$ cat src/rtl/fxyz_sweep_ctrl.sv
// Self-check sequencer for the fxyz block: walks {x,y,z} through all eight
// vectors, samples s after a settle time and scores it against a latched truth table.
module fxyz_sweep_ctrl #(
  parameter int unsigned SETTLE = 1
) (
  input  logic       clk,
  input  logic       reset,
  input  logic       start,
  input  logic       abort,
  input  logic [7:0] expected,
  input  logic       s,
  output logic       x,
  output logic       y,
  output logic       z,
  output logic       busy,
  output logic       done,
  output logic       aborted,
  output logic [7:0] table_out,
  output logic [7:0] mismatch,
  output logic [3:0] err_count,
  output logic       pass
);

  localparam logic [1:0] ST_IDLE   = 2'd0;
  localparam logic [1:0] ST_DRIVE  = 2'd1;
  localparam logic [1:0] ST_SAMPLE = 2'd2;
  localparam logic [1:0] ST_DONE   = 2'd3;

  localparam logic [3:0] SETTLE_LAST = 4'(SETTLE - 1);

  logic [1:0] r_state;
  logic [2:0] r_idx;
  logic [3:0] r_settle;
  logic [2:0] r_vec;
  logic [7:0] r_exp;
  logic [7:0] r_table;
  logic [7:0] r_mismatch;
  logic [3:0] r_err;
  logic       r_aborted;
  logic       r_pass;

  logic       w_busy;
  logic       w_accept;
  logic       w_mis_bit;

  assign w_busy    = (r_state == ST_DRIVE) || (r_state == ST_SAMPLE);
  // abort beats a coincident start, so the start is simply not accepted
  assign w_accept  = (r_state == ST_IDLE) && start && !abort;
  assign w_mis_bit = s ^ r_exp[r_idx];

  always_ff @(posedge clk) begin
    if (reset) begin
      r_state    <= ST_IDLE;
      r_idx      <= 3'd0;
      r_settle   <= 4'd0;
      r_vec      <= 3'd0;
      r_exp      <= 8'd0;
      r_table    <= 8'd0;
      r_mismatch <= 8'd0;
      r_err      <= 4'd0;
      r_aborted  <= 1'b0;
      r_pass     <= 1'b0;
    end else begin
      case (r_state)
        ST_IDLE: begin
          if (w_accept) begin
            r_exp      <= expected;
            r_table    <= 8'd0;
            r_mismatch <= 8'd0;
            r_err      <= 4'd0;
            r_pass     <= 1'b0;
            r_aborted  <= 1'b0;
            r_idx      <= 3'd0;
            r_settle   <= 4'd0;
            r_vec      <= 3'd0;
            r_state    <= ST_DRIVE;
          end
        end

        ST_DRIVE: begin
          if (abort) begin
            r_aborted <= 1'b1;
            r_state   <= ST_IDLE;
          end else if (r_settle == SETTLE_LAST) begin
            r_state <= ST_SAMPLE;
          end else begin
            r_settle <= r_settle + 4'd1;
          end
        end

        ST_SAMPLE: begin
          if (abort) begin
            // the sample of the aborting cycle is dropped
            r_aborted <= 1'b1;
            r_state   <= ST_IDLE;
          end else begin
            r_table[r_idx]    <= s;
            r_mismatch[r_idx] <= w_mis_bit;
            r_err             <= r_err + {3'd0, w_mis_bit};
            if (r_idx == 3'd7) begin
              r_state <= ST_DONE;
            end else begin
              r_idx    <= r_idx + 3'd1;
              r_vec    <= r_idx + 3'd1;
              r_settle <= 4'd0;
              r_state  <= ST_DRIVE;
            end
          end
        end

        ST_DONE: begin
          // r_err already includes the final vector's contribution here
          r_pass  <= (r_err == 4'd0);
          r_state <= ST_IDLE;
        end

        default: r_state <= ST_IDLE;
      endcase
    end
  end

  // r_vec tracks r_idx during a sweep and holds the last vector once idle
  assign {x, y, z}  = r_vec;
  assign busy       = w_busy;
  assign done       = (r_state == ST_DONE);
  assign aborted    = r_aborted;
  assign table_out  = r_table;
  assign mismatch   = r_mismatch;
  assign err_count  = r_err;
  assign pass       = r_pass;

endmodule

$ cat config.mk
export PLATFORM = asap7
export DESIGN_NAME = fxyz_sweep_ctrl
export DESIGN_NICKNAME = d
export VERILOG_FILES = /design/src/rtl/fxyz_sweep_ctrl.sv
export SDC_FILE = /design/constraint.sdc
export NUM_CORES = 1
export LEC_CHECK = 0
export BUFFER_PORTS_ARGS = -buffer_cell BUFx2_ASAP7_75t_R
export CAP_MARGIN = 25
export CORE_ASPECT_RATIO = 1.2
export CORE_UTILIZATION = 40
export CORNER = TC
export CTS_BUF_LIST = BUFx2_ASAP7_75t_R BUFx4_ASAP7_75t_R BUFx8_ASAP7_75t_R
export CTS_CLUSTER_SIZE = 12
export DETAILED_ROUTE_END_ITERATION = 10
export PLACE_DENSITY = 0.68
export SYNTH_ARGS = -nofsm -noshare
export SYNTH_HDL_FRONTEND = slang
export SYNTH_SLANG_ARGS = --single-unit
$ cat constraint.sdc
# times in ps, capacitances in fF
create_clock -name clk -period 330 [get_ports clk]
set_clock_uncertainty 20 [all_clocks]
set_input_delay 66 -clock clk [delete_from_list [all_inputs] [get_ports clk]]
set_output_delay 66 -clock clk [all_outputs]
set_load 0.5 [all_outputs]
# --- After elaboration in Yosys (flattened, before gate mapping) ---
# Index checks and enable logic that the tools add are counted.
op_classes:
  n_addsub: 3
  magnitude_cmp: 2
  n_eq_ne: 11
  n_mux: 33
  bitwise: 1
  reduce_logical: 20
op_table:
  columns: ["operator", "count"]
  rows:
  - ["$pmux W8 S2", 2]
  - ["$mux W4", 6]
  - ["$mux W8", 3]
  - ["$bwmux W8", 2]
  - ["$pmux W4 S3", 1]
  - ["$mux W2", 5]
  - ["$ne A2 B2 Y1 const B", 5]
  - ["$mux W3", 3]
  - ["$logic_not A4 Y1", 2]
  - ["$pmux W2 S4", 1]
  - ["$pmux W4 S2", 1]
  - ["$pmux W3 S2", 1]
  - ["$reduce_and A2 Y1", 3]
  - ["$reduce_and A3 Y1", 2]
  - ["$reduce_and A6 Y1", 1]
  - ["$reduce_bool A2 Y1", 3]
  - ["$add A4 B1 Y4", 1]
  - ["$add A4 B1 Y4 const B", 1]
  - ["$eq A2 B2 Y1 const B", 2]
  - ["$lt A3 B4 Y1 const B", 1]
  - ["$mux W1", 4]
  - ["$pmux W1 S2", 2]
  - ["$reduce_and A4 Y1", 1]
  - ["$add A3 B1 Y3 const B", 1]
  - ["other kinds (14)", 16]
totals:
  reg_bits: 39
  inputBits: 13

# --- Logic depth before layout (Yosys ltp) ---
# Gate-level depths: netlist (run 1).
depth:
  ltp_word: 7
  mapped_depth: 9
  ltp_nobuf: 7

# --- Worst setup path before layout (run 1) ---
# OpenSTA, ideal clock, no wires.
synth_timing:
  path_kind: "register to register"
  start: "register, netlist name r_vec[1]"
  end: "register r_mismatch[4], in the netlist mismatch[4]"
  setup_time_ps: 17.8
  arrival_time_ps: 271.5
  required_ps: 292.2
  path_slack_ps: 20.6
  path_stages_with_launch: 9
  cell_sequence: "DFFHQNx1 BUFx6f AND2x2 AO21x1 OA22x2 NAND3x2 AND2x4 AND4x2 AO21x2"
synth_rtl:
  columns: ["element", "line_no", "rtl"]
  rows:
  - ["end signal: indexed assignment", "98", "r_mismatch[r_idx] <= w_mis_bit;"]
  - ["end: declaration", "37", "logic [7:0] r_mismatch;"]

==> results of run 1 <==
-- final timing paths --
check                    start            to  slack [ps]  depth (start not counted)
setup reg to reg      r_vec[1]   mismatch[5]          11                          7
setup / recovery      r_vec[1]   mismatch[5]          11                          7
hold / removal           reset  table_out[2]          14                          2
hold reg to reg   table_out[4]  table_out[4]          44                          2
-- flip-flops by register name, summed over array words and instances, names as in the netlist, 2 cells and up --
signal	flops
table_out	8
mismatch	8
r_vec	3
r_state	2
r_settle	4
r_exp	8
err_count	4
-- layout make-up --
cell class                      count  share of cell area, %
Clock buffer                        5                  1.049
Clock inverter                      3                 0.6714
Inverter                           41                  5.329
Multi-Input combinational cell    150                  43.14
Sequential cell                    39                  32.73
Tap cell                           68                  5.707
Timing Repair Buffer               51                  11.37
-- layout by cell type, fill, tap and decap left out, drive strengths merged --
master	n
NAND2	22
NAND3	1
BUF	56
DFFHQN	39
AOI22	1
AND2	12
AND4	9
OR4	9
AO21	17
XNOR2	1
OR2	2
OR3	16
AO32	2
OA21	10
NOR2	10
AOI21	13
OA22	2
INV	44
OAI21	1
AND5	1
OA211	9
AND3	12
-- worst max-delay path, stage by stage (launching register included) --
cell      delay (ps)
DFFHQNx1          78
INVx2             29
AO21x1            24
OA22x2            28
AO21x1            26
AND2x4            27
AND4x2            48
AO21x2            27
-- cell families (layout without fill, tap and decap cells) --
group,after synthesis,after routing,synth area share [%]
buffers and inverters,54,100,10.41
AO/OA/AOI/OAI,55,55,20.27
flip-flops,39,39,38.65
XOR/XNOR,1,1,0.5451
AND/OR/NAND/NOR,94,94,30.13
-- stage by stage --
| stage | setup WS, ps | hold slack, ps | utilization, % | std cells | instance area [um^2] |
|---|---|---|---|---|---|
| 6_report | 11.43 | 14.40 | 48.67 | 357 | 34.74 |
| 3_3_place_gp | 20.41 | 45.06 | 47.84 | 349 | 34.15 |
| 3_5_place_dp | 16.39 | 45.81 | 47.84 | 349 | 34.15 |
| 2_1_floorplan | 20.61 | 43.50 | - | 243 | 29.42 |
| 5_1_grt | 2.479 | 13.05 | 48.67 | 357 | 34.74 |
| 4_1_cts | 10.78 | 14.01 | 48.67 | 357 | 34.74 |
-- per-layer routing --
layer  share of wire [%]  routed length, um  vias to the layer above
M1                     -                  -                      902
M2                    41                223                     1166
M3                    49                271                       94
M4                   6.0                 33                       25
M5                   3.8                 21                        0
M6                     0                  0                        0
M7                     0                  0                        -
-- report_power, final --
| group | total (W) | switching [W] | leakage [nW] | internal, W |
|---|---|---|---|---|
| Combinational | 0.0000298 | 0.0000158 | 23.9 | 0.0000140 |
| Clock | 0.0000692 | 0.0000497 | 0.597 | 0.0000195 |
| Sequential | 0.000144 | 0.00000209 | 8.59 | 0.000142 |
| Total | 0.000243 | 0.0000676 | 33.1 | 0.000176 |
==> results.toml, run 1 <==
[layout]
num-fill-cells = 396
final_nets = 301
diodes = 0
drive_gt1_share_pct = 37.02
area_growth_pct = 18.09
seqCellArea_um2 = 11.37
multi_input_area_um2 = 14.99

[global_route]
top_usage_layer = "M2"
grt_usage_pct = 6.384
use_m4_pct = 2.053
grt_util_m3_pct = 13.26
grt_max_degree = 14
use_m2_pct = 13.39
grt_first_pass_wirelength_um = 930
grt_pass1_vias = 2093
grt_overflow_total = 0

[synth]
ys_seq_area_share_pct = 38.65
ys.flop_type = "DFFHQNx1"
synth_top_area_cell = "DFFHQNx1"
synthesis.nets = 256
synthTopCellsByArea = "DFFHQNx1, NAND2x1, INVx1, AOI21x1, OR3x1"
syn_area_per_cell_um2 = 0.1211
synth-seq-cells = 39
yosys.area.top_type_share_pct = 38.65
yosys-top-cells-count = "DFFHQNx1, INVx1, NAND2x1, OR3x1, AOI21x1"
synth_area_um2 = 29.42
async_reset_ff_share_pct = 0
syn_inst = 243
synth_cell_types = 31
ys_warn_count = 1

[drt]
first_pass_iters = 2
viasPerCell = 6.126
wl_per_cell_um = 1.538
wirelength_um = 549
vias = 2187
ant_nets = 0
drc_errors = 0
drtIter0Drc = 51

[clocking]
cts_tree = "built"
clock_sinks = 39
postCtsSetupBuffers = 0
ctsRootBufferMaster = "BUFx2"
htree_levels = 2
cts_buffers = 5
clk_pin_slew_ps = 39
postCtsResizedCells = 0
clk_latency_ps = 55
cts_max_path_buffers = 2
postCtsHoldBufs = 0

[timing]
slew_headroom_pct = 74.53
finalSetupViolCount = 0
tightest_slew_ps = 81.52
slew_viol_final = 0
hold_viol_final = 0
setup_tns_ps = 0
period_share_pct = 96.54
rsz0062_at_grt = "false"
fin_crit_ps = 318.6
fmax_mhz = 3139

[pwr]
p_total_w = 0.0002433
power_leakage_nw = 33.07
p_per_area_mw_per_mm2 = 7002
ir_drop_uv = 1708

[worst_setup_path]
crit_required_ps = 354
arrival_ps = 343
cp_max_fo = 8
endpoint_kind = "register"
criticalPathCategory = "register to register"
cp-start-kind = "register"

[min_path]
hold_path_class = "input pin to register"

[placed_design]
routabilityCongestion = 0.5091
port_buffers = 39
place_hpwl_um = 422.6

[die]
num_io_pins = 40
die_area_um2 = 112.0
coreArea_um2 = 71.38
initial_core_util_pct = 41.22
die-width_um = 9.829
die_height_um = 11.40
row_count = 34

[job]
maxCapViolCount = 0

[run_status]
status = "completed"
(Power assumes the default switching activity.)
==> run 2, diff against run 1 <==
--- a/config.mk
+++ b/config.mk
@@ -7,12 +7,12 @@
 export LEC_CHECK = 0
 export BUFFER_PORTS_ARGS = -buffer_cell BUFx2_ASAP7_75t_R
 export CAP_MARGIN = 25
-export CORE_ASPECT_RATIO = 1.2
 export CORE_UTILIZATION = 40
 export CORNER = TC
 export CTS_BUF_LIST = BUFx2_ASAP7_75t_R BUFx4_ASAP7_75t_R BUFx8_ASAP7_75t_R
 export CTS_CLUSTER_SIZE = 12
 export DETAILED_ROUTE_END_ITERATION = 10
+export GPL_ROUTABILITY_DRIVEN = 0
 export PLACE_DENSITY = 0.68
 export SYNTH_ARGS = -nofsm -noshare
 export SYNTH_HDL_FRONTEND = slang
==> run 2 against run 1 <==
Effect of this change: clock power shrank 2%; register-to-register slack gained 2 ps; final area shrank 0.46%; core utilization shrank 0.24 points; sequential share of layout area grew 0.15 points; via count grew 1.2%; routed wire length grew 1.5%; hold slack gained 2.7 ps; sequential cell count is the same; worst setup slack gained 1.7 ps; first-iteration DRC count shrank 12%; largest cell class unchanged.
==> results.toml, run 2 (synthesized netlist as in run 1, its figures left out) <==
[run_status]
status = "completed"

[worst_setup_path]
arrival_ps = 339
cp.depth = 7
ff2ff_path_depth = 7
max_stage_delay_ps = 77
worstReg2RegStart = "r_vec[1]"
critPathLaunch = "r_vec[1]"
cp_max_fo = 7
crit_required_ps = 352
cp-endpoint = "mismatch[0]"
r2r_end = "mismatch[0]"
r2r_slack_ps = 13
endpoint_kind = "register"
cp_cell_sequence = "AND2x2 > AO21x1 > OA22x2 > NAND3x2 > AND2x4 > AND4x2 > AO21x2"
cp_top_family = "simple AND/OR/NAND/NOR gates"
cp-start-kind = "register"
crit_buf_inv = 0
slowest_stage = "DFFHQNx1"
criticalPathCategory = "register to register"

[die]
coreArea_um2 = 71.41
num_io_pins = 40
initial_core_util_pct = 41.20
die_area_um2 = 111.9
die_height_um = 10.58
row_count = 31
die-width_um = 10.58

[clocking]
clock_sinks = 39
postCtsResizedCells = 0
clk_latency_ps = 54
htree_levels = 2
postCtsHoldBufs = 0
cts_tree = "built"
cts_buffers = 5
postCtsSetupBuffers = 0
cts_max_path_buffers = 2
clk_pin_slew_ps = 38
ctsRootBufferMaster = "BUFx2"

[drt]
vias = 2214
first_pass_iters = 2
wirelength_um = 557
wl_per_cell_um = 1.582
drtIter0Drc = 45
viasPerCell = 6.290
ant_nets = 0
drc_errors = 0

[layout]
num-fill-cells = 386
area_growth_pct = 17.54
most-common-layout-cells = "BUFx2, INVx1, DFFHQNx1"
drive_gt1_share_pct = 37.24
final_nets = 302
final_common_cell = "BUFx2"
diodes = 0
multi_input_area_um2 = 14.99
seqCellArea_um2 = 11.37

[timing]
tightest_slew_ps = 97.75
hold_viol_final = 0
fmax_mhz = 3156
finalSetupViolCount = 0
setup_tns_ps = 0
slew_viol_final = 0
rsz0062_at_grt = "false"
period_share_pct = 96.03
fin_ws_ps = 13.11
slew_headroom_pct = 69.45
fin_crit_ps = 316.9

[job]
maxCapViolCount = 0

[pwr]
ir_drop_uv = 1640
p_per_area_mw_per_mm2 = 6971
power_leakage_nw = 33.13
p_total_w = 0.0002411

[placed_design]
port_buffers = 39
place_hpwl_um = 433
dp_slack_ps = 17.19

[global_route]
grt_pass1_vias = 2033
grt_max_degree = 19
grt_overflow_total = 0
grt_usage_pct = 6.356
grt_first_pass_wirelength_um = 914

[min_path]
hold_path_class = "input pin to register"
-- run 2: changes by cell type in the layout (fill, tap and decap cells not counted) --
cell	delta
INVx5	-1
BUFx3	+2
INVx2	-1
BUFx6f	-1
BUFx2	+1
INVx3	+1
-- run 2: how the worst min path moves through the flow --
stage	start	end	slack [ps]	depth (start not counted)
after floorplan	pass	pass	43	2
after global placement	table_out[1]	table_out[1]	45	2
after detailed placement	table_out[0]	table_out[0]	46	2
after CTS	expected[4]	r_exp[4]	16	2
after global routing	expected[6]	r_exp[6]	13	2
final	expected[4]	r_exp[4]	17	2
-- run 2: cell type report --
type                       count  area share [%]
clock inverter                 2          0.4216
multi-input combinational    150           43.34
clock buffer                   6           1.265
sequential                    39           32.88
timing repair buffer          52           11.51
inverter                      41           5.354
tap                           62           5.228
-- run 2: worst register-to-register path: cells and delay by family, from the launching register on --
family	cells	stage delay (ps)
AO/OA/AOI/OAI	3	80
AND/OR/NAND/NOR	4	129
flip-flops	1	77
-- run 2: stage by stage --
step / std cells / area, um^2 / utilization, % / hold slack [ps]
2_1_floorplan: 243 / 29.42 / - / 43.50
3_3_place_gp: 343 / 33.91 / 47.49 / 45.19
3_5_place_dp: 343 / 33.91 / 47.49 / 45.80
4_1_cts: 351 / 34.50 / 48.31 / 15.78
5_1_grt: 352 / 34.58 / 48.43 / 13.13
6_report: 352 / 34.58 / 48.43 / 17.10
-- run 2: per-layer routing --
metal | routed length, um | global-route usage (%) | part of all wire, %
M6 | 0 | 0 | 0
M3 | 265 | 12.28 | 48
M4 | 48 | 2.519 | 8.6
M2 | 224 | 14.22 | 40
M7 | 0 | 0 | 0
M5 | 18 | 1.900 | 3.2
-- run 2: power breakdown --
group / internal, W / total (W) / switching [W]
sequential: 0.000142 / 0.000144 / 0.00000199
combinational: 0.0000138 / 0.0000294 / 0.0000156
clock: 0.0000210 / 0.0000675 / 0.0000466
total: 0.000177 / 0.000241 / 0.0000642
==> run 3, diff against run 2 <==
--- a/config.mk
+++ b/config.mk
@@ -14,6 +14,7 @@
 export DETAILED_ROUTE_END_ITERATION = 10
 export GPL_ROUTABILITY_DRIVEN = 0
 export PLACE_DENSITY = 0.68
+export RECOVER_POWER = 50
 export SYNTH_ARGS = -nofsm -noshare
 export SYNTH_HDL_FRONTEND = slang
 export SYNTH_SLANG_ARGS = --single-unit
==> run 3 against run 2 <==
Effect of this change: core utilization barely moved; highest routed layer unchanged; sequential cell count unchanged; worst setup slack got worse by 0.20 ps; sequential share of layout area barely moved; routed wire length is the same; register-to-register slack about the same; critical path depth is the same.
==> results.toml, run 3 (synthesized netlist as in run 1, its figures left out) <==
[drt]
viasPerCell = 6.295
wirelength_um = 557
wl_per_cell_um = 1.582
ant_nets = 0
drtIter0Drc = 45
drc_errors = 0
first_pass_iters = 2
vias = 2216

[die]
coreArea_um2 = 71.41
initial_core_util_pct = 41.20
die_area_um2 = 111.9
die_height_um = 10.58
die-width_um = 10.58
row_count = 31
num_io_pins = 40

[layout]
utilization_pct = 48.39
final_nets = 302
num-fill-cells = 386
final_common_cell = "BUFx2"
stdcell_count = 352
drive_gt1_share_pct = 37.24
most-common-layout-cells = "BUFx2, INVx1, DFFHQNx1"
area_growth_pct = 17.44
final_area_um2 = 34.55
diodes = 0

[worst_setup_path]
worstReg2RegStart = "r_vec[1]"
cp_cell_sequence = "AND2x2 > AO21x1 > OA22x2 > NAND3x2 > AND2x4 > AND4x2 > AO21x2"
arrival_ps = 339
crit_required_ps = 352
crit_buf_inv = 0
r2r_slack_ps = 13
endpoint_kind = "register"
cp_top_family = "simple AND/OR/NAND/NOR gates"
ff2ff_path_depth = 7
cp-start-kind = "register"
cp-endpoint = "mismatch[0]"
cp.depth = 7
critPathLaunch = "r_vec[1]"
slowest_stage = "DFFHQNx1"
max_stage_delay_ps = 77
cp_max_fo = 7
criticalPathCategory = "register to register"
r2r_end = "mismatch[0]"

[timing]
tightest_slew_ps = 97.92
slew_viol_final = 0
setup_tns_ps = 0
hold_viol_final = 0
period_share_pct = 96.09
finalSetupViolCount = 0
slew_headroom_pct = 69.40
fin_crit_ps = 317.1
rsz0062_at_grt = "false"
fmax_mhz = 3154

[global_route]
grt_usage_pct = 6.356
grt_first_pass_wirelength_um = 914
grt_pass1_vias = 2033
grt_max_degree = 19
grt_overflow_total = 0

[clocking]
cts_max_path_buffers = 2
postCtsResizedCells = 0
ctsRootBufferMaster = "BUFx2"
postCtsHoldBufs = 0
cts_buffers = 5
clock_sinks = 39
clk_pin_slew_ps = 38
htree_levels = 2
cts_tree = "built"
clk_latency_ps = 54
postCtsSetupBuffers = 0

[pwr]
ir_drop_uv = 1640
p_per_area_mw_per_mm2 = 6971
power_leakage_nw = 33.02

[placed_design]
place_hpwl_um = 433
port_buffers = 39
placed_area_um2 = 33.91
dp_cells = 343

[min_path]
hold_path_class = "input pin to register"
hold_depth = 2

[run_status]
status = "completed"

[job]
maxCapViolCount = 0
==> run 3: cell count changes in the layout (fill, tap and decap cells not counted) <==
| cell | change |
|---|---|
| BUFx3 | -2 |
| BUFx2 | +2 |
==> run 3: cell type report <==
type	instances	area, um^2	share of cell area, %
clock inverter	2	0.1458	0.4219
clock buffer	6	0.4374	1.266
tap	62	1.808	5.232
multi-input combinational	150	14.99	43.38
sequential	39	11.37	32.91
timing repair buffer	52	3.951	11.43
inverter	41	1.852	5.359
==> run 3: report_power, final <==
| part | switching (W) | internal, W | total (W) | leakage, nW |
|---|---|---|---|---|
| Clock | 0.0000465 | 0.0000210 | 0.0000674 | 0.563 |
| Sequential | 0.00000199 | 0.000142 | 0.000144 | 8.59 |
| Combinational | 0.0000156 | 0.0000137 | 0.0000293 | 23.9 |
==> run 3: through the flow <==
| stage | hold slack, ps | power, W | worst slack (ps) |
|---|---|---|---|
| finish | 17.10 | 0.0002409 | 12.91 |
| global route | 13.13 | 0.0002482 | 5.413 |
| CTS | 15.78 | 0.0002428 | 3.882 |
| detailed placement | 45.80 | 0.0001797 | 17.19 |
| global placement | 45.19 | 0.0001796 | 22.90 |
| floorplan | 43.50 | 0.0001739 | 20.61 |
==> run 3: worst reg2reg max path: stages (launching register included) <==
cell	delay (ps)
DFFHQNx1	77
AND2x2	32
AO21x1	22
OA22x2	30
NAND3x2	20
AND2x4	27
AND4x2	50
AO21x2	27
==> run 3: worst min-delay path by stage <==
stage            startpoint            to  slack, ps
2_1_floorplan          pass          pass         43
3_3_place_gp   table_out[1]  table_out[1]         45
6_report        expected[4]      r_exp[4]         17
5_1_grt         expected[6]      r_exp[6]         13
4_1_cts         expected[4]      r_exp[4]         16
3_5_place_dp   table_out[0]  table_out[0]         46
==> run 3: layer usage <==
| metal | global-route usage (%) | vias to the layer above | wire [um] |
|---|---|---|---|
| M3 | 12.28 | 120 | 265 |
| M6 | 0 | 0 | 0 |
| M4 | 2.519 | 26 | 49 |
| M2 | 14.22 | 1166 | 223 |
| M7 | 0 | - | 0 |
| M1 | - | 904 | - |
| M5 | 1.900 | 0 | 18 |
